Note: the PDK is modified. The flow below ran on IHP SG13G2 with a modified .lib file, in which the cells' delays, pin capacitances and power were randomly rescaled. The results are therefore not those of the original IHP SG13G2. The other PDK files (.lef, .gds, wire RC) are unchanged.

==> src/rtl/stall_unit.sv <==
// Load-use hazard detector for the ID stage: stalls PC and IF/ID and bubbles ID/EX
// for one cycle when a source register is the destination of the load in ID/EX.
// Optional saturating stall counter enabled by defining STALL_UNIT_CNT_EN.
module stall_unit #(
    parameter logic [1:0] ALU   = 2'b00,
    parameter logic [1:0] MEM   = 2'b01,
    parameter logic [1:0] PC4   = 2'b10,
    parameter int         CNT_W = 32
) (
    input  logic             clk_i,
    input  logic             rst_n_i,
    input  logic [4:0]       reg_rs1_addr_i,
    input  logic [4:0]       reg_rs2_addr_i,
    input  logic [4:0]       id_ex_reg_wr_addr_i,
    input  logic             id_ex_reg_wr_sig_i,
    input  logic [1:0]       id_ex_data_dest_i,
    output logic             stall_o,
    output logic             pc_wr_en_o,
    output logic             if_id_wr_en_o,
    output logic             id_ex_flush_o,
`ifdef STALL_UNIT_CNT_EN
    output logic [CNT_W-1:0] stall_count_o,
`endif
    output logic             stall_q_o
);

    logic load_in_ex;
    logic dest_nonzero;
    logic src_match;
    logic stall_q_reg;

    // Only loads stall; ALU and link results reach ID through forwarding.
    // Operands are deliberately not X-masked so undefined inputs stay visible.
    assign load_in_ex   = id_ex_reg_wr_sig_i & (id_ex_data_dest_i == MEM);
    assign dest_nonzero = (id_ex_reg_wr_addr_i != 5'd0);
    assign src_match    = (id_ex_reg_wr_addr_i == reg_rs1_addr_i) |
                          (id_ex_reg_wr_addr_i == reg_rs2_addr_i);

    assign stall_o       = load_in_ex & dest_nonzero & src_match;
    assign pc_wr_en_o    = ~stall_o;
    assign if_id_wr_en_o = ~stall_o;
    assign id_ex_flush_o = stall_o;

    always_ff @(posedge clk_i or negedge rst_n_i) begin
        if (!rst_n_i) begin
            stall_q_reg <= 1'b0;
        end else begin
            stall_q_reg <= stall_o;
        end
    end

    assign stall_q_o = stall_q_reg;

`ifdef STALL_UNIT_CNT_EN
    logic [CNT_W-1:0] stall_count_reg;
    logic [CNT_W-1:0] stall_count_next;

    // Saturate at all-ones so a long run never reads back as a small count.
    always_comb begin
        stall_count_next = stall_count_reg;
        if (stall_o && (stall_count_reg != {CNT_W{1'b1}})) begin
            stall_count_next = stall_count_reg + 1'b1;
        end
    end

    always_ff @(posedge clk_i or negedge rst_n_i) begin
        if (!rst_n_i) begin
            stall_count_reg <= '0;
        end else begin
            stall_count_reg <= stall_count_next;
        end
    end

    assign stall_count_o = stall_count_reg;
`endif

endmodule

==> config.mk <==
export PLATFORM = ihp-sg13g2
export DESIGN_NAME = stall_unit
export DESIGN_NICKNAME = d
export VERILOG_FILES = /design/src/rtl/stall_unit.sv
export SDC_FILE = /design/constraint.sdc
export NUM_CORES = 1
export LEC_CHECK = 0
export BUFFER_PORTS_ARGS = -buffer_cell sg13g2_buf_4
export CAP_MARGIN = 30
export CORE_AREA = 17 17 80 83
export DETAILED_ROUTE_END_ITERATION = 8
export DIE_AREA = 0 0 97 100
export LIB_FILES = /design/modified/sg13g2_stdcell_typ_1p20V_25C.lib
export PLACE_DENSITY = 0.37
export SLEW_MARGIN = 20
export SYNTH_ARGS = -nofsm -noshare
export SYNTH_HDL_FRONTEND = slang
export SYNTH_SLANG_ARGS = --single-unit
==> constraint.sdc <==
create_clock -name clk_i -period 1.45 [get_ports clk_i]
set_input_delay 0 -clock clk_i [delete_from_list [all_inputs] [get_ports clk_i]]
set_output_delay 0 -clock clk_i [all_outputs]
set_load 0.005 [all_outputs]
==> ihp-sg13g2_excerpts/config.mk <==
# Excerpt of ihp-sg13g2/config.mk
# The design's config.mk overrides what is set with ?=.
export DONT_USE_CELLS += \
sg13g2_lgcp_1 \
sg13g2_sighold \
sg13g2_slgcp_1 \
sg13g2_dfrbp_2
export CORE_MARGIN ?= 17.5
export PLACE_DENSITY ?= 0.65
export MIN_ROUTING_LAYER    ?= Metal2
export MAX_ROUTING_LAYER    ?= Metal5
==> ihp-sg13g2_excerpts/tech.lef <==
# Excerpt of ihp-sg13g2/lef/sg13g2_tech.lef
LAYER Metal1
  TYPE ROUTING ;
  DIRECTION HORIZONTAL ;
  PITCH 0.42 ;
  WIDTH 0.16 ;
END Metal1
LAYER Metal2
  TYPE ROUTING ;
  DIRECTION VERTICAL ;
  PITCH 0.48 ;
  WIDTH 0.20 ;
END Metal2
LAYER Metal3
  TYPE ROUTING ;
  DIRECTION HORIZONTAL ;
  PITCH 0.42 ;
  WIDTH 0.20 ;
END Metal3
LAYER Metal4
  TYPE ROUTING ;
  DIRECTION VERTICAL ;
  PITCH 0.48 ;
  WIDTH 0.20 ;
END Metal4
LAYER Metal5
  TYPE ROUTING ;
  DIRECTION HORIZONTAL ;
  PITCH 0.42 ;
  WIDTH 0.20 ;
END Metal5
# Excerpt of ihp-sg13g2/lef/sg13g2_stdcell.lef
SITE CoreSite
  CLASS CORE ;
  SIZE 0.48 BY 3.78 ;
END CoreSite
==> ihp-sg13g2_excerpts/setRC.tcl <==
# Excerpt of ihp-sg13g2/setRC.tcl
# Resistance in kohm and capacitance in pF, per um of wire. Final timing uses extracted values instead.
set_layer_rc -layer Metal2 -resistance 2.53519E-03 -capacitance 1.69121E-04
set_layer_rc -layer Metal3 -resistance 1.54329E-03 -capacitance 1.82832E-04
set_layer_rc -layer Metal4 -resistance 6.31424E-04 -capacitance 1.66454E-04
set_layer_rc -layer Metal5 -resistance 6.84051E-04 -capacitance 8.57431E-05
set_wire_rc -signal -resistance 2.07259E-03 -capacitance 1.73072E-04
set_wire_rc -clock -resistance 2.48603E-03 -capacitance 1.44812E-04
==> ihp-sg13g2_excerpts/modified/cells.lib <==
/* modified .lib (not the original values) */
/* Excerpt of the modified library that the flow read. It holds, for a selection of cell families,
   the type with the most total area after synthesis of run 1. It also covers part of the worst
   setup path after layout of run 1. Some of that path's arcs have their delay table, with only the
   index points near the path's slews and loads. Where several tables fit an arc's edges, the
   slowest sets its delay; tables that set no delay on this path are left out. Further tables are
   examples, with their first few index points only. Other cells, attributes and tables are omitted.
   */
/* /design/modified/sg13g2_stdcell_typ_1p20V_25C.lib (modified) */
library (sg13g2_stdcell_typ_1p20V_25C) {
  delay_model : table_lookup;
  capacitive_load_unit (1,pf);
  leakage_power_unit : "1pW";
  time_unit : "1ns";
  voltage_unit : "1V";
  input_threshold_pct_fall : 50;
  input_threshold_pct_rise : 50;
  nom_voltage : 1.2;
  output_threshold_pct_fall : 50;
  output_threshold_pct_rise : 50;
  slew_lower_threshold_pct_fall : 20;
  slew_lower_threshold_pct_rise : 20;
  slew_upper_threshold_pct_fall : 80;
  slew_upper_threshold_pct_rise : 80;
  power_lut_template (POWER_7x7ds1) {
    variable_1 : input_transition_time;
    variable_2 : total_output_net_capacitance;
  }
  lu_table_template (TIMING_DELAY_7x7ds1) {
    variable_1 : input_net_transition;
    variable_2 : total_output_net_capacitance;
  }
  power_lut_template (passive_POWER_7x1ds1) {
    variable_1 : input_transition_time;
  }
  cell (sg13g2_a22oi_1) {
    area : 10.8486;
    cell_leakage_power : 273.564;
    pin (Y) {
      direction : "output";
      function : "!((A1*A2)+(B1*B2))";
      timing () {
        related_pin : "A1";
        timing_sense : negative_unate;
        timing_type : combinational;
        when : "(A2 * B1)";
        cell_fall (TIMING_DELAY_7x7ds1) {
          index_1 ("0.0186, 0.0966, 0.174");
          index_2 ("0.001, 0.0234, 0.039");
          values ( \
            "0.0582803, 0.182968, 0.267045", \
            "0.0996729, 0.238039, 0.322661", \
            "0.126371, 0.287046, 0.375928" \
          );
        }
      }
    }
    pin (A1) {
      direction : "input";
      capacitance : 0.00384848;
    }
    pin (A2) {
      direction : "input";
      capacitance : 0.00383866;
    }
    pin (B1) {
      direction : "input";
      capacitance : 0.00376696;
    }
    pin (B2) {
      direction : "input";
      capacitance : 0.00373908;
    }
  }
  cell (sg13g2_buf_1) {
    area : 7.2576;
    cell_leakage_power : 158.856;
    pin (X) {
      direction : "output";
      function : "A";
    }
    pin (A) {
      direction : "input";
      capacitance : 0.00212759;
    }
  }
  cell (sg13g2_buf_4) {
    area : 14.5152;
    pin (X) {
      direction : "output";
      function : "A";
      timing () {
        related_pin : "A";
        timing_sense : positive_unate;
        timing_type : combinational;
        cell_fall (TIMING_DELAY_7x7ds1) {
          index_1 ("0.0186, 0.0966, 0.174");
          index_2 ("0.001, 0.0936");
          values ( \
            "0.0524535, 0.106383", \
            "0.0838699, 0.138646", \
            "0.104601, 0.16113" \
          );
        }
      }
    }
    pin (A) {
      direction : "input";
      capacitance : 0.00348002;
    }
  }
  cell (sg13g2_dfrbpq_1) {
    area : 48.9888;
    cell_leakage_power : 1209.92;
    pin (Q) {
      direction : "output";
      function : "IQ";
      timing () {
        related_pin : "CLK";
        timing_sense : non_unate;
        timing_type : rising_edge;
        cell_rise (TIMING_DELAY_7x7ds1) {
          index_1 ("0.0186, 0.0966, 0.174");
          index_2 ("0.001, 0.0234");
          values ( \
            "0.161001, 0.228203", \
            "0.199699, 0.267493", \
            "0.226139, 0.293807" \
          );
        }
      }
    }
    pin (CLK) {
      direction : "input";
      capacitance : 0.00274198;
      internal_power () {
        rise_power (passive_POWER_7x1ds1) {
          index_1 ("0.0186, 0.0966, 0.174");
          values ( \
            "0.013698, 0.013219, 0.0132518" \
          );
        }
      }
    }
    pin (D) {
      direction : "input";
      capacitance : 0.00140542;
    }
    pin (RESET_B) {
      direction : "input";
      capacitance : 0.00503579;
    }
    ff (IQ,IQN) {
      clear : "RESET_B'";
      clocked_on : "CLK";
      next_state : "D";
    }
  }
  cell (sg13g2_nand3b_1) {
    area : 12.7008;
    cell_leakage_power : 302.679;
    pin (Y) {
      direction : "output";
      function : "!(!A_N*B*C)";
      timing () {
        related_pin : "A_N";
        timing_sense : positive_unate;
        timing_type : combinational;
        cell_rise (TIMING_DELAY_7x7ds1) {
          index_1 ("0.0186, 0.0966");
          index_2 ("0.001, 0.0234");
          values ( \
            "0.0620459, 0.135035", \
            "0.0998321, 0.173536" \
          );
        }
      }
    }
    pin (A_N) {
      direction : "input";
      capacitance : 0.00251149;
    }
    pin (B) {
      direction : "input";
      capacitance : 0.00335959;
    }
    pin (C) {
      direction : "input";
      capacitance : 0.00337852;
    }
  }
  cell (sg13g2_nor3_1) {
    area : 9.072;
    pin (Y) {
      direction : "output";
      function : "!(A+B+C)";
      timing () {
        related_pin : "A";
        timing_sense : negative_unate;
        timing_type : combinational;
        cell_rise (TIMING_DELAY_7x7ds1) {
          index_1 ("0.0186, 0.0966, 0.174");
          index_2 ("0.001, 0.0234, 0.039");
          values ( \
            "0.0783019, 0.281114, 0.420385", \
            "0.104387, 0.309044, 0.448751", \
            "0.120228, 0.331177, 0.471102" \
          );
        }
      }
    }
    pin (A) {
      direction : "input";
      capacitance : 0.00252922;
    }
    pin (B) {
      direction : "input";
      capacitance : 0.0025387;
    }
    pin (C) {
      direction : "input";
      capacitance : 0.00243496;
    }
  }
  cell (sg13g2_nor3_2) {
    area : 16.3296;
    cell_leakage_power : 285.993;
    pin (Y) {
      direction : "output";
      function : "!(A+B+C)";
      timing () {
        related_pin : "A";
        timing_sense : negative_unate;
        timing_type : combinational;
        cell_rise (TIMING_DELAY_7x7ds1) {
          index_1 ("0.0186, 0.0966");
          index_2 ("0.001, 0.0468");
          values ( \
            "0.0712168, 0.280003", \
            "0.0967882, 0.307908" \
          );
        }
      }
      internal_power () {
        related_pin : "C";
        rise_power (POWER_7x7ds1) {
          index_1 ("0.0186, 0.0966, 0.174");
          index_2 ("0.001, 0.0468, 0.078");
          values ( \
            "0.00958812, 0.0108722, 0.0108349", \
            "0.00929504, 0.0101285, 0.0102013", \
            "0.00974052, 0.00982329, 0.0104158" \
          );
        }
      }
    }
    pin (A) {
      direction : "input";
      capacitance : 0.00483814;
    }
    pin (B) {
      direction : "input";
      capacitance : 0.00483151;
    }
    pin (C) {
      direction : "input";
      capacitance : 0.00468035;
    }
  }
  cell (sg13g2_or3_1) {
    area : 12.7008;
    cell_leakage_power : 271.888;
    pin (X) {
      direction : "output";
      function : "(A+B+C)";
      timing () {
        related_pin : "A";
        timing_sense : positive_unate;
        timing_type : combinational;
        cell_rise (TIMING_DELAY_7x7ds1) {
          index_1 ("0.0186, 0.0966, 0.174");
          index_2 ("0.001, 0.0234, 0.039");
          values ( \
            "0.0761766, 0.155992, 0.20757", \
            "0.124422, 0.204703, 0.256233", \
            "0.157222, 0.238792, 0.290278" \
          );
        }
      }
    }
    pin (A) {
      direction : "input";
      capacitance : 0.00215321;
    }
    pin (B) {
      direction : "input";
      capacitance : 0.00209793;
    }
    pin (C) {
      direction : "input";
      capacitance : 0.00199456;
    }
  }
  cell (sg13g2_xor2_1) {
    area : 14.5152;
    cell_leakage_power : 474.98;
    pin (X) {
      direction : "output";
      function : "(A^B)";
      timing () {
        related_pin : "A";
        timing_sense : positive_unate;
        timing_type : combinational;
        when : "!B";
        cell_fall (TIMING_DELAY_7x7ds1) {
          index_1 ("0.0186, 0.0966");
          index_2 ("0.001, 0.0234");
          values ( \
            "0.0885335, 0.150682", \
            "0.117748, 0.18092" \
          );
        }
      }
      internal_power () {
        related_pin : "B";
        rise_power (POWER_7x7ds1) {
          index_1 ("0.0186, 0.0966");
          index_2 ("0.001, 0.0234");
          values ( \
            "0.010687, 0.0100573", \
            "0.00963897, 0.00955548" \
          );
        }
      }
    }
    pin (A) {
      direction : "input";
      capacitance : 0.00494093;
    }
    pin (B) {
      direction : "input";
      capacitance : 0.00441662;
    }
  }
}
(results with the modified .lib)
Yosys cells after proc, flatten, opt, wreduce, memory -nomap -nowiden
Index checks and enable logic that the tools add are counted.
W data, S select, Z words.
{"block": "classes", "eq_ne": 3, "n_bitwise": 5, "n_reduce_logical": 1}
{"op": "$eq A5 B5 Y1", "n": 2}
{"op": "$reduce_bool A5 Y1", "n": 1}
{"op": "$and A1 B1 Y1", "n": 3}
{"op": "$eq A2 B1 Y1 const B", "n": 1}
{"op": "$not A1 Y1", "n": 1}
{"op": "$or A1 B1 Y1", "n": 1}
{"block": "word_totals", "regBits": 1, "input_bits": 20}

Depth between registers and ports, before layout
Gate-level depths: netlist of run 1.
{"block": "logic_depth", "word_depth": 5, "ltp_mapped": 5, "ltp_nobuf": 4}

Worst setup path before layout of run 1
Ideal clock, no wire load.
{"block": "synth_timing", "kind": "in2reg", "from": "in id_ex_reg_wr_addr_i[0]", "to": "reg stall_q_reg, in the netlist stall_q_o", "setup_ps": 164, "arrival_ps": 459, "t_required_ps": 1286, "slack_ps": 827, "cell_stages": 4, "path_buffers": 0, "path_cell_list": "xor2_1 -> nor3_2 -> a22oi_1 -> nor3_1"}
{"block": "synth_between", "elab_chain_len": 3}
{"element": "start, declared", "line": "14", "rtl": "input logic [4:0] id_ex_reg_wr_addr_i,"}
{"element": "$eq A5 B5 Y1 (tied with other cells)", "line": "36", "rtl": "assign src_match = (id_ex_reg_wr_addr_i == reg_rs1_addr_i) |"}
{"element": "$or A1 B1 Y1 or $and A1 B1 Y1 (tied branches)", "line": "36, 39"}
{"element": "$and A1 B1 Y1 (*)", "line": "39", "rtl": "assign stall_o = load_in_ex & dest_nonzero & src_match;"}
{"element": "via id_ex_flush_o", "line": "20", "rtl": "output logic id_ex_flush_o,"}
{"element": "end signal, assigned", "line": "48", "rtl": "stall_q_reg <= stall_o;"}
{"element": "end, declared", "line": "30", "rtl": "logic stall_q_reg;"}
Mark *: on every way through the listed nets, which the timed path passes. The rest lies on a longest branch.

Worst setup path in the final report of run 1
{"block": "layout_timing", "from": "in id_ex_reg_wr_addr_i[0]", "to": "reg stall_q_reg, in the netlist stall_q_o"}
{"block": "layout_between", "elab_chain_len": 3}
{"element": "$eq A5 B5 Y1 (tied with other cells)", "line": "36"}
{"element": "$or A1 B1 Y1 or $and A1 B1 Y1 (tied branches)", "line": "36, 39"}
{"element": "$and A1 B1 Y1 (*)", "line": "39"}
Mark *: on every way between the ends. The rest lies on a longest branch, timed or not.

Use of the excerpt's cells after synthesis of run 1
{"cell": "xor2_1", "n": 10, "total_area_um2": 145.2}
{"cell": "dfrbpq_1", "n": 1, "total_area_um2": 49.0}
{"cell": "nor3_2", "n": 2, "total_area_um2": 32.7}
{"cell": "buf_1", "n": 2, "total_area_um2": 14.5}
{"cell": "nand3b_1", "n": 1, "total_area_um2": 12.7}
{"cell": "or3_1", "n": 1, "total_area_um2": 12.7}
{"cell": "a22oi_1", "n": 1, "total_area_um2": 10.8}
{"cell": "nor3_1", "n": 1, "total_area_um2": 9.1}
{"cell": "types not in the excerpt (3)", "n": 4, "total_area_um2": 34.5}
{"cell": "total", "n": 23, "total_area_um2": 321.1}

Slew, load and delay along the final worst setup path of run 1
Loads are pin plus wire capacitance. Wire resistance can move a delay away from a plain table lookup.
{"block": "layout_path_start", "kind": "in2reg", "port_arrival_ns": 0.0000}
{"cell": "buf_4", "arc": "A to X", "edge_in_out": "fall to fall", "wire_delay_in_ns": 0.0000, "in_slew_ns": 0.0001, "fanout": 3, "output_load_pF": 0.0164, "arc_delay_ns": 0.0538}
{"cell": "xor2_1", "arc": "A to X", "edge_in_out": "fall to fall", "wire_delay_in_ns": 0.0002, "in_slew_ns": 0.0220, "fanout": 1, "output_load_pF": 0.0070, "arc_delay_ns": 0.1065}
{"cell": "nor3_2", "arc": "A to Y", "edge_in_out": "fall to rise", "wire_delay_in_ns": 0.0001, "in_slew_ns": 0.0598, "fanout": 1, "output_load_pF": 0.0051, "arc_delay_ns": 0.1035}
{"cell": "a22oi_1", "arc": "A1 to Y", "edge_in_out": "rise to fall", "wire_delay_in_ns": 0.0000, "in_slew_ns": 0.0733, "fanout": 2, "output_load_pF": 0.0070, "arc_delay_ns": 0.1229}
{"cell": "nor3_1", "arc": "A to Y", "edge_in_out": "fall to rise", "wire_delay_in_ns": 0.0001, "in_slew_ns": 0.0938, "fanout": 3, "output_load_pF": 0.0120, "arc_delay_ns": 0.2036}
{"block": "layout_path_end", "arrival_ns": 0.5908, "t_required_ns": 1.2730, "slack_ns": 0.6822}

(results with the modified .lib)
==> impl_metrics.py, run 1 <==
metrics = {
    "status": {
        "outcome": "finished, final reports clean",
    },
    "clock_network": {
        "postCtsSetupBuffers": 0,
        "clk_pin_slew_ns": 0,
        "cts_hold_buffers": 0,
        "post_cts_resized": 0,
    },
    "die": {
        "rows": 16,
        "die_x_um": 97,
        "start_util": 0.0851,
        "coreArea_mm2": 0.00377,
        "die_area_mm2": 0.00970,
        "tap-cell-count": 0,
        "die_h_um": 100,
        "ioPinCount": 25,
    },
    "pwr": {
        "p_leak_nw": 283,
        "p_switching_mw": 0.0167,
        "pwr-share-seq": 0.438,
        "vdd_ir_drop_max_mv": 0.271,
        "p_comb_frac": 0.559,
        "swShare": 0.155,
        "p_per_area_mw_per_mm2": 164,
        "powerComb_mw": 0.0602,
        "seq-power_mw": 0.0472,
        "intPower_mw": 0.0908,
        "power.total_mw": 0.108,
        "power_leader": "combinational cells",
    },
    "global_routing": {
        "grt.total_usage": 0.0169,
        "grt_max_degree": 4,
        "grt_pass1_vias": 273,
        "grt_pass1_wl_um": 1810,
        "grt.overflow.total": 0,
        "grt_antenna_before_repair": 0,
    },
    "route": {
        "wl_metal3_um": 730,
        "drcViolationCount": 0,
        "ant_nets": 0,
        "drtIter0Drc": 4,
        "wl_metal2_um": 441,
        "vias_per_cell": 4.87,
        "finalWirelength_um": 1170,
        "vias": 219,
        "drt_pre_antenna_iters": 2,
        "dr_wl_metal4_um": 0,
        "wl_per_cell_um": 26.0,
    },
    "setup_path": {
        "cp.arrival_ns": 0.59,
        "cp.required_ns": 1.27,
        "path_buf_inv": 1,
        "crit_path_top_delay_cell": "nor3_1",
        "worstPathCellList": "buf_4 -> xor2_1 -> nor3_2 -> a22oi_1 -> nor3_1",
        "endpoint_kind": "flip-flop",
        "cp-start-kind": "primary input",
        "critical_path_class": "in -> reg",
        "critPathLaunch": "id_ex_reg_wr_addr_i[0]",
        "worstPathMaxFanout": 3,
        "crit_path_end": "stall_q_o",
        "cp_slowest_stage_delay_ns": 0.20,
        "cp.depth": 5,
        "cp_top_family": "simple AND/OR/NAND/NOR gates",
    },
    "worst_hold_path": {
        "hp-class": "in -> async",
    },
    "placed_design": {
        "place_hpwl_um": 1110,
        "place_congestion": 0.500,
        "io_buffers": 24,
    },
    "finish": {
        "nFillCells": 277,
        "antenna_cells": 0,
        "drive_gt1_frac": 0.578,
        "nNetsFinal": 67,
        "syn_to_final_growth_pct": 104,
        "largest_reg_flops": 1,
    },
    "timing": {
        "tightest_slew_ns": 0.192,
        "min_period_over_period": 0.530,
        "setup_viol": 0,
        "report.final.slew_viol_count": 0,
        "relSlewSlack": 0.923,
        "period_minus_slack_ns": 0.768,
        "hold_viol_final": 0,
        "fin_setup_tns_ns": 0,
        "drv_fanout": 0,
        "rsz0062_at_grt": "false",
        "max_freq_mhz": 1300,
    },
    "synthesis": {
        "syn_area_um2": 321,
        "syn_inst": 23,
        "netlist_top_cells_area": "xor2_1 (45%), dfrbpq_1 (15%), nor3_2 (10%), buf_1 (4.5%), nor2_1 (4.5%)",
        "synth.distinct_cells": 11,
        "synth_top_area_frac": 0.452,
        "ys_ff_latch": 1,
        "yosysSeqAreaShare": 0.153,
        "synth_area_per_cell_um2": 14.0,
        "yosys-top-cells-count": "xor2_1 (10), buf_1 (2), nor2_1 (2), nor3_2 (2)",
        "synth_ff_type": "dfrbpq_1",
        "yosysTopAreaCell": "xor2_1",
        "synth_most_common_cell": "xor2_1",
        "synth_fp_nets": 43,
        "yosysWarnings": 1,
    },
    "run": {
        "maxCapViolations": 0,
    },
}
cells by family (layout without fill, tap and decap cells):
logic type      count (synthesis)  after routing  share of synthesized area
compound gates                  1              1                     0.0338
xor+xnor                       10             10                      0.452
buf+inv                         2             24                     0.0452
flops                           1              1                      0.153
simple gates                    9              9                      0.316
final cells by class:
class	instances	area, um^2	share of cell area
multi-input cells	20	258	0.393
flip-flops and latches	1	49.0	0.0748
repair buffers	24	348	0.532
worst min path at each step:
stage                             from       endpoint  slack [ns]  cells after the start
floorplan           id_ex_reg_wr_sig_i  id_ex_flush_o        0.08                      2
global placement               rst_n_i      stall_q_o        0.16                      1
detailed placement             rst_n_i      stall_q_o        0.16                      1
CTS                            rst_n_i      stall_q_o        0.16                      1
global route                   rst_n_i      stall_q_o        0.16                      1
finish                         rst_n_i      stall_q_o        0.16                      1
power groups by stage:
stage          clock network (mW)  logic, mW  registers (mW)
4_1_cts                         0     0.0609          0.0472
2_1_floorplan                   0     0.0252          0.0472
3_5_place_dp                    0     0.0606          0.0472
5_1_grt                         0     0.0644          0.0472
3_3_place_gp                    0     0.0612          0.0472
cells in the final DEF (no fill, tap or decap), drive strengths merged:
cell | netlist | routed
nor4 | 1 | 1
nor2 | 2 | 2
buf | 2 | 24
xor2 | 10 | 10
nor3 | 3 | 3
nand3b | 1 | 1
nor2b | 1 | 1
a22oi | 1 | 1
or3 | 1 | 1
dfrbpq | 1 | 1
per-layer routing:
layer   global-route usage  part of all wire
Metal5                   0                 0
Metal4                   0                 0
Metal3              0.0349              0.62
Metal2              0.0320              0.38
through the flow:
step	utilization	cell area, um^2	cells	worst slack [ns]	hold slack, ns
2_1_floorplan	-	321	23	0.827	0.0849
3_3_place_gp	0.174	655	45	0.707	0.161
3_5_place_dp	0.174	655	45	0.676	0.162
4_1_cts	0.174	655	45	0.670	0.162
5_1_grt	0.174	655	45	0.619	0.163
6_report	0.174	655	45	0.682	0.162
No activity file was read; power rests on OpenSTA's default activity.
==> run 2: changes to the inputs <==
clock period = 0.8 ns   (was 1.45 ns; I/O delays follow)
(results with the modified .lib)
==> impl_metrics.py, run 2 (synthesis results as in run 1) <==
metrics = {
    "die": {
        "tap-cell-count": 0,
        "coreArea_mm2": 0.00377,
        "rows": 16,
        "die_area_mm2": 0.00970,
        "start_util": 0.0851,
        "die_h_um": 100,
        "die_x_um": 97,
        "ioPinCount": 25,
    },
    "setup_path": {
        "critical_path_class": "in -> out",
        "cp.arrival_ns": 0.71,
        "worstPathMaxFanout": 3,
        "cp-start-kind": "primary input",
        "worstPathCellList": "buf_4 -> xor2_1 -> nor3_2 -> a22oi_1 -> or3_1 -> buf_4",
        "endpoint_kind": "primary output",
        "cp_slowest_stage_delay_ns": 0.23,
        "path_buf_inv": 2,
        "crit_path_top_delay_cell": "or3_1",
        "crit_path_frequent_cell": "buf_4",
        "cp.required_ns": 0.80,
        "cp_top_family": "simple AND/OR/NAND/NOR gates",
    },
    "timing": {
        "min_period_over_period": 0.883,
        "drv_fanout": 0,
        "tightest_slew_ns": 0.151,
        "hold_viol_final": 0,
        "max_freq_mhz": 1420,
        "report.final.slew_viol_count": 0,
        "setup_viol": 0,
        "fin_setup_tns_ns": 0,
        "period_minus_slack_ns": 0.707,
        "rsz0062_at_grt": "false",
        "worst_slack_ns": 0.0934,
        "relSlewSlack": 0.940,
    },
    "placed_design": {
        "io_buffers": 24,
        "place_congestion": 0.522,
        "dp_slack_ns": 0.0953,
        "place_area_um2": 662,
        "placed_cells": 46,
    },
    "finish": {
        "drive_gt1_frac": 0.587,
        "final_common_cell": "buf_4",
        "antenna_cells": 0,
        "nFillCells": 280,
        "syn_to_final_growth_pct": 108,
        "nNetsFinal": 68,
        "postLayoutCellArea_um2": 670,
        "fin_cells": 46,
        "final_cell_mix": "buf_4 (24), xor2_1 (10), nor3_2 (3), nor2_1 (2)",
        "largest_reg_flops": 1,
    },
    "global_routing": {
        "grt.overflow.total": 0,
        "grt.total_usage": 0.0175,
        "grt_pass1_vias": 283,
        "grt_pass1_wl_um": 1830,
        "grt_max_degree": 4,
        "grt_antenna_before_repair": 0,
    },
    "pwr": {
        "intPower_mw": 0.165,
        "p_comb_frac": 0.560,
        "p_leak_nw": 281,
        "p_per_area_mw_per_mm2": 291,
        "vdd_ir_drop_max_mv": 0.623,
        "power_leader": "combinational cells",
        "seq-power_mw": 0.0856,
        "pwr-share-seq": 0.439,
        "p_switching_mw": 0.0300,
        "power.total_mw": 0.195,
        "swShare": 0.154,
        "powerComb_mw": 0.109,
    },
    "route": {
        "vias": 211,
        "ant_nets": 0,
        "drt_pre_antenna_iters": 4,
        "finalWirelength_um": 1190,
        "drtIter0Drc": 22,
        "wl_per_cell_um": 25.8,
        "vias_per_cell": 4.59,
        "drcViolationCount": 0,
    },
    "run": {
        "maxCapViolations": 0,
    },
    "clock_network": {
        "postCtsSetupBuffers": 0,
        "cts_hold_buffers": 0,
        "clk_pin_slew_ns": 0,
    },
    "worst_hold_path": {
        "hp-class": "in -> async",
    },
    "status": {
        "outcome": "finished, final reports clean",
    },
}
## run 2: cell types whose count changed in the layout (fill, tap and decap cells not counted)
cell    previous run  this run
buf_1              0         1
nor3_1             1         0
nor3_2             2         3
## run 2: layer usage
layer   part of all wire  routed length [um]  up-vias  GRT usage
Metal2              0.39                 462       88     0.0330
Metal1                 -                   -      123          -
Metal5                 0                   0        -          0
Metal4                 0                   0        0          0
Metal3              0.61                 725        0     0.0361
## run 2: metrics by stage
| stage | utilization | hold WS, ns |
|---|---|---|
| 2_1_floorplan | - | 0.0849 |
| 3_3_place_gp | 0.175 | 0.160 |
| 3_5_place_dp | 0.175 | 0.162 |
| 4_1_cts | 0.175 | 0.162 |
| 5_1_grt | 0.177 | 0.165 |
| 6_report | 0.177 | 0.161 |
## run 2: power groups by stage
| stage | sequential [mW] | clock, mW | combinational (mW) |
|---|---|---|---|
| global route | 0.0856 | 0 | 0.118 |
| CTS | 0.0856 | 0 | 0.110 |
| global placement | 0.0856 | 0 | 0.110 |
| detailed placement | 0.0856 | 0 | 0.110 |
| floorplan | 0.0856 | 0 | 0.0457 |
## run 2: timing repair
action                                  4_1_cts  5_1_grt
hold endpoints to repair                      0        0
gates resized for setup                       0        1
endpoints found under the setup margin        0        2
## run 2: worst paths after layout
| check | start | endpoint | slack, ns | cells after the start |
|---|---|---|---|---|
| hold / removal | rst_n_i | stall_q_o | 0.16 | 1 |
| min in group clk_i | id_ex_reg_wr_sig_i | stall_q_o | 0.19 | 3 |
| max in group asynchronous | rst_n_i | stall_q_o | 0.62 | 1 |
| setup / recovery | id_ex_reg_wr_addr_i[1] | pc_wr_en_o | 0.09 | 6 |
## run 2: area by class of cell
type	count	area (um^2)	share of cell area
flip-flops and latches	1	49.0	0.0732
multi-input cells	20	265	0.396
repair buffers	25	356	0.531
==> run 3: changes to the inputs <==
PLACE_DENSITY = not set   (was 0.37)
(results with the modified .lib)
==> impl_metrics.py, run 3 (synthesis results as in run 1) <==
metrics = {
    "timing": {
        "min_period_over_period": 0.873,
        "relSlewSlack": 0.948,
        "period_minus_slack_ns": 0.699,
        "drv_fanout": 0,
        "report.final.slew_viol_count": 0,
        "worst_slack_ns": 0.101,
        "max_freq_mhz": 1430,
        "hold_viol_final": 0,
        "setup_viol": 0,
        "rsz0062_at_grt": "false",
        "fin_setup_tns_ns": 0,
        "tightest_slew_ns": 0.131,
    },
    "pwr": {
        "pwr-share-seq": 0.442,
        "p_comb_frac": 0.557,
        "power_leader": "combinational cells",
        "p_leak_nw": 283,
        "seq-power_mw": 0.0856,
        "powerComb_mw": 0.108,
        "vdd_ir_drop_max_mv": 0.314,
        "p_per_area_mw_per_mm2": 293,
        "p_switching_mw": 0.0289,
        "swShare": 0.149,
        "intPower_mw": 0.165,
    },
    "setup_path": {
        "cp_top_family": "simple AND/OR/NAND/NOR gates",
        "critical_path_class": "in -> out",
        "endpoint_kind": "primary output",
        "cp.arrival_ns": 0.70,
        "cp_slowest_stage_delay_ns": 0.15,
        "path_buf_inv": 3,
        "cp-start-kind": "primary input",
        "worstPathMaxFanout": 3,
        "cp.required_ns": 0.80,
        "crit_path_top_delay_cell": "nor3_1",
        "crit_path_frequent_cell": "buf_4",
        "worstPathCellList": "buf_4 -> xor2_1 -> nor3_2 -> a22oi_1 -> nor3_1 -> buf_1 -> buf_4",
    },
    "clock_network": {
        "cts_hold_buffers": 0,
        "clk_pin_slew_ns": 0,
        "postCtsSetupBuffers": 0,
        "post_cts_resized": 0,
    },
    "die": {
        "ioPinCount": 25,
        "tap-cell-count": 0,
        "rows": 16,
        "die_x_um": 97,
        "coreArea_mm2": 0.00377,
        "die_area_mm2": 0.00970,
        "die_h_um": 100,
        "start_util": 0.0851,
    },
    "route": {
        "vias_per_cell": 4.41,
        "drtIter0Drc": 4,
        "drcViolationCount": 0,
        "finalWirelength_um": 1200,
        "ant_nets": 0,
        "drt_pre_antenna_iters": 2,
        "wl_per_cell_um": 26.0,
        "vias": 203,
    },
    "finish": {
        "antenna_cells": 0,
        "nFillCells": 274,
        "nNetsFinal": 68,
        "final_common_cell": "buf_4",
        "postLayoutCellArea_um2": 662,
        "final_cell_mix": "buf_4 (24), xor2_1 (10), nor3_2 (2), nor2_1 (2)",
        "largest_reg_flops": 1,
        "syn_to_final_growth_pct": 106,
        "drive_gt1_frac": 0.565,
    },
    "placed_design": {
        "dp_slack_ns": 0.0896,
        "place_hpwl_um": 1160,
        "io_buffers": 24,
        "place_area_um2": 662,
        "place_congestion": 0.436,
    },
    "global_routing": {
        "grt_pass1_vias": 231,
        "grt_pass1_wl_um": 1700,
        "grt.overflow.total": 0,
        "grt_antenna_before_repair": 0,
        "grt_max_degree": 4,
        "grt.total_usage": 0.0165,
    },
    "status": {
        "outcome": "finished, final reports clean",
    },
    "run": {
        "maxCapViolations": 0,
    },
    "worst_hold_path": {
        "hp-class": "in -> async",
    },
}
run 3: cell count changes in the layout (fill, tap and decap cells not counted):
cell    change
nor3_1      +1
nor3_2      -1
run 3: how the worst max path moves through the flow:
stage | startpoint | to | slack, ns | depth (start not counted)
after floorplan | id_ex_reg_wr_addr_i[0] | stall_q_o | 0.18 | 4
after CTS | id_ex_reg_wr_addr_i[0] | id_ex_flush_o | 0.09 | 7
after global routing | id_ex_reg_wr_addr_i[1] | id_ex_flush_o | 0.03 | 7
final | id_ex_reg_wr_addr_i[0] | id_ex_flush_o | 0.10 | 7
after detailed placement | id_ex_reg_wr_addr_i[0] | id_ex_flush_o | 0.09 | 7
after global placement | id_ex_reg_wr_addr_i[0] | stall_o | 0.11 | 7
run 3: cell type report:
cell class / count / area (um^2) / share of cell area
flip-flops and latches: 1 / 49.0 / 0.0740
multi-input cells: 20 / 258 / 0.389
repair buffers: 25 / 356 / 0.537
run 3: metal layers:
layer   GRT usage  routed length [um]  vias up
Metal3     0.0216                 467        0
Metal5          0                   0        -
Metal4          0                   0        0
Metal2     0.0485                 730       80
Metal1          -                   -      123
run 3: metrics by stage:
stage	std cells	total power, mW	hold WS [ns]	util
3_5_place_dp	46	0.195	0.162	0.175
3_3_place_gp	46	0.193	0.161	0.175
2_1_floorplan	23	0.131	0.0849	-
6_report	46	0.194	0.161	0.175
5_1_grt	46	0.201	0.162	0.175
4_1_cts	46	0.195	0.162	0.175
run 3: power by group through the flow:
stage | sequential (mW) | combinational [mW] | clock, mW
CTS | 0.0856 | 0.109 | 0
global placement | 0.0856 | 0.108 | 0
floorplan | 0.0856 | 0.0457 | 0
global route | 0.0856 | 0.115 | 0
detailed placement | 0.0856 | 0.109 | 0
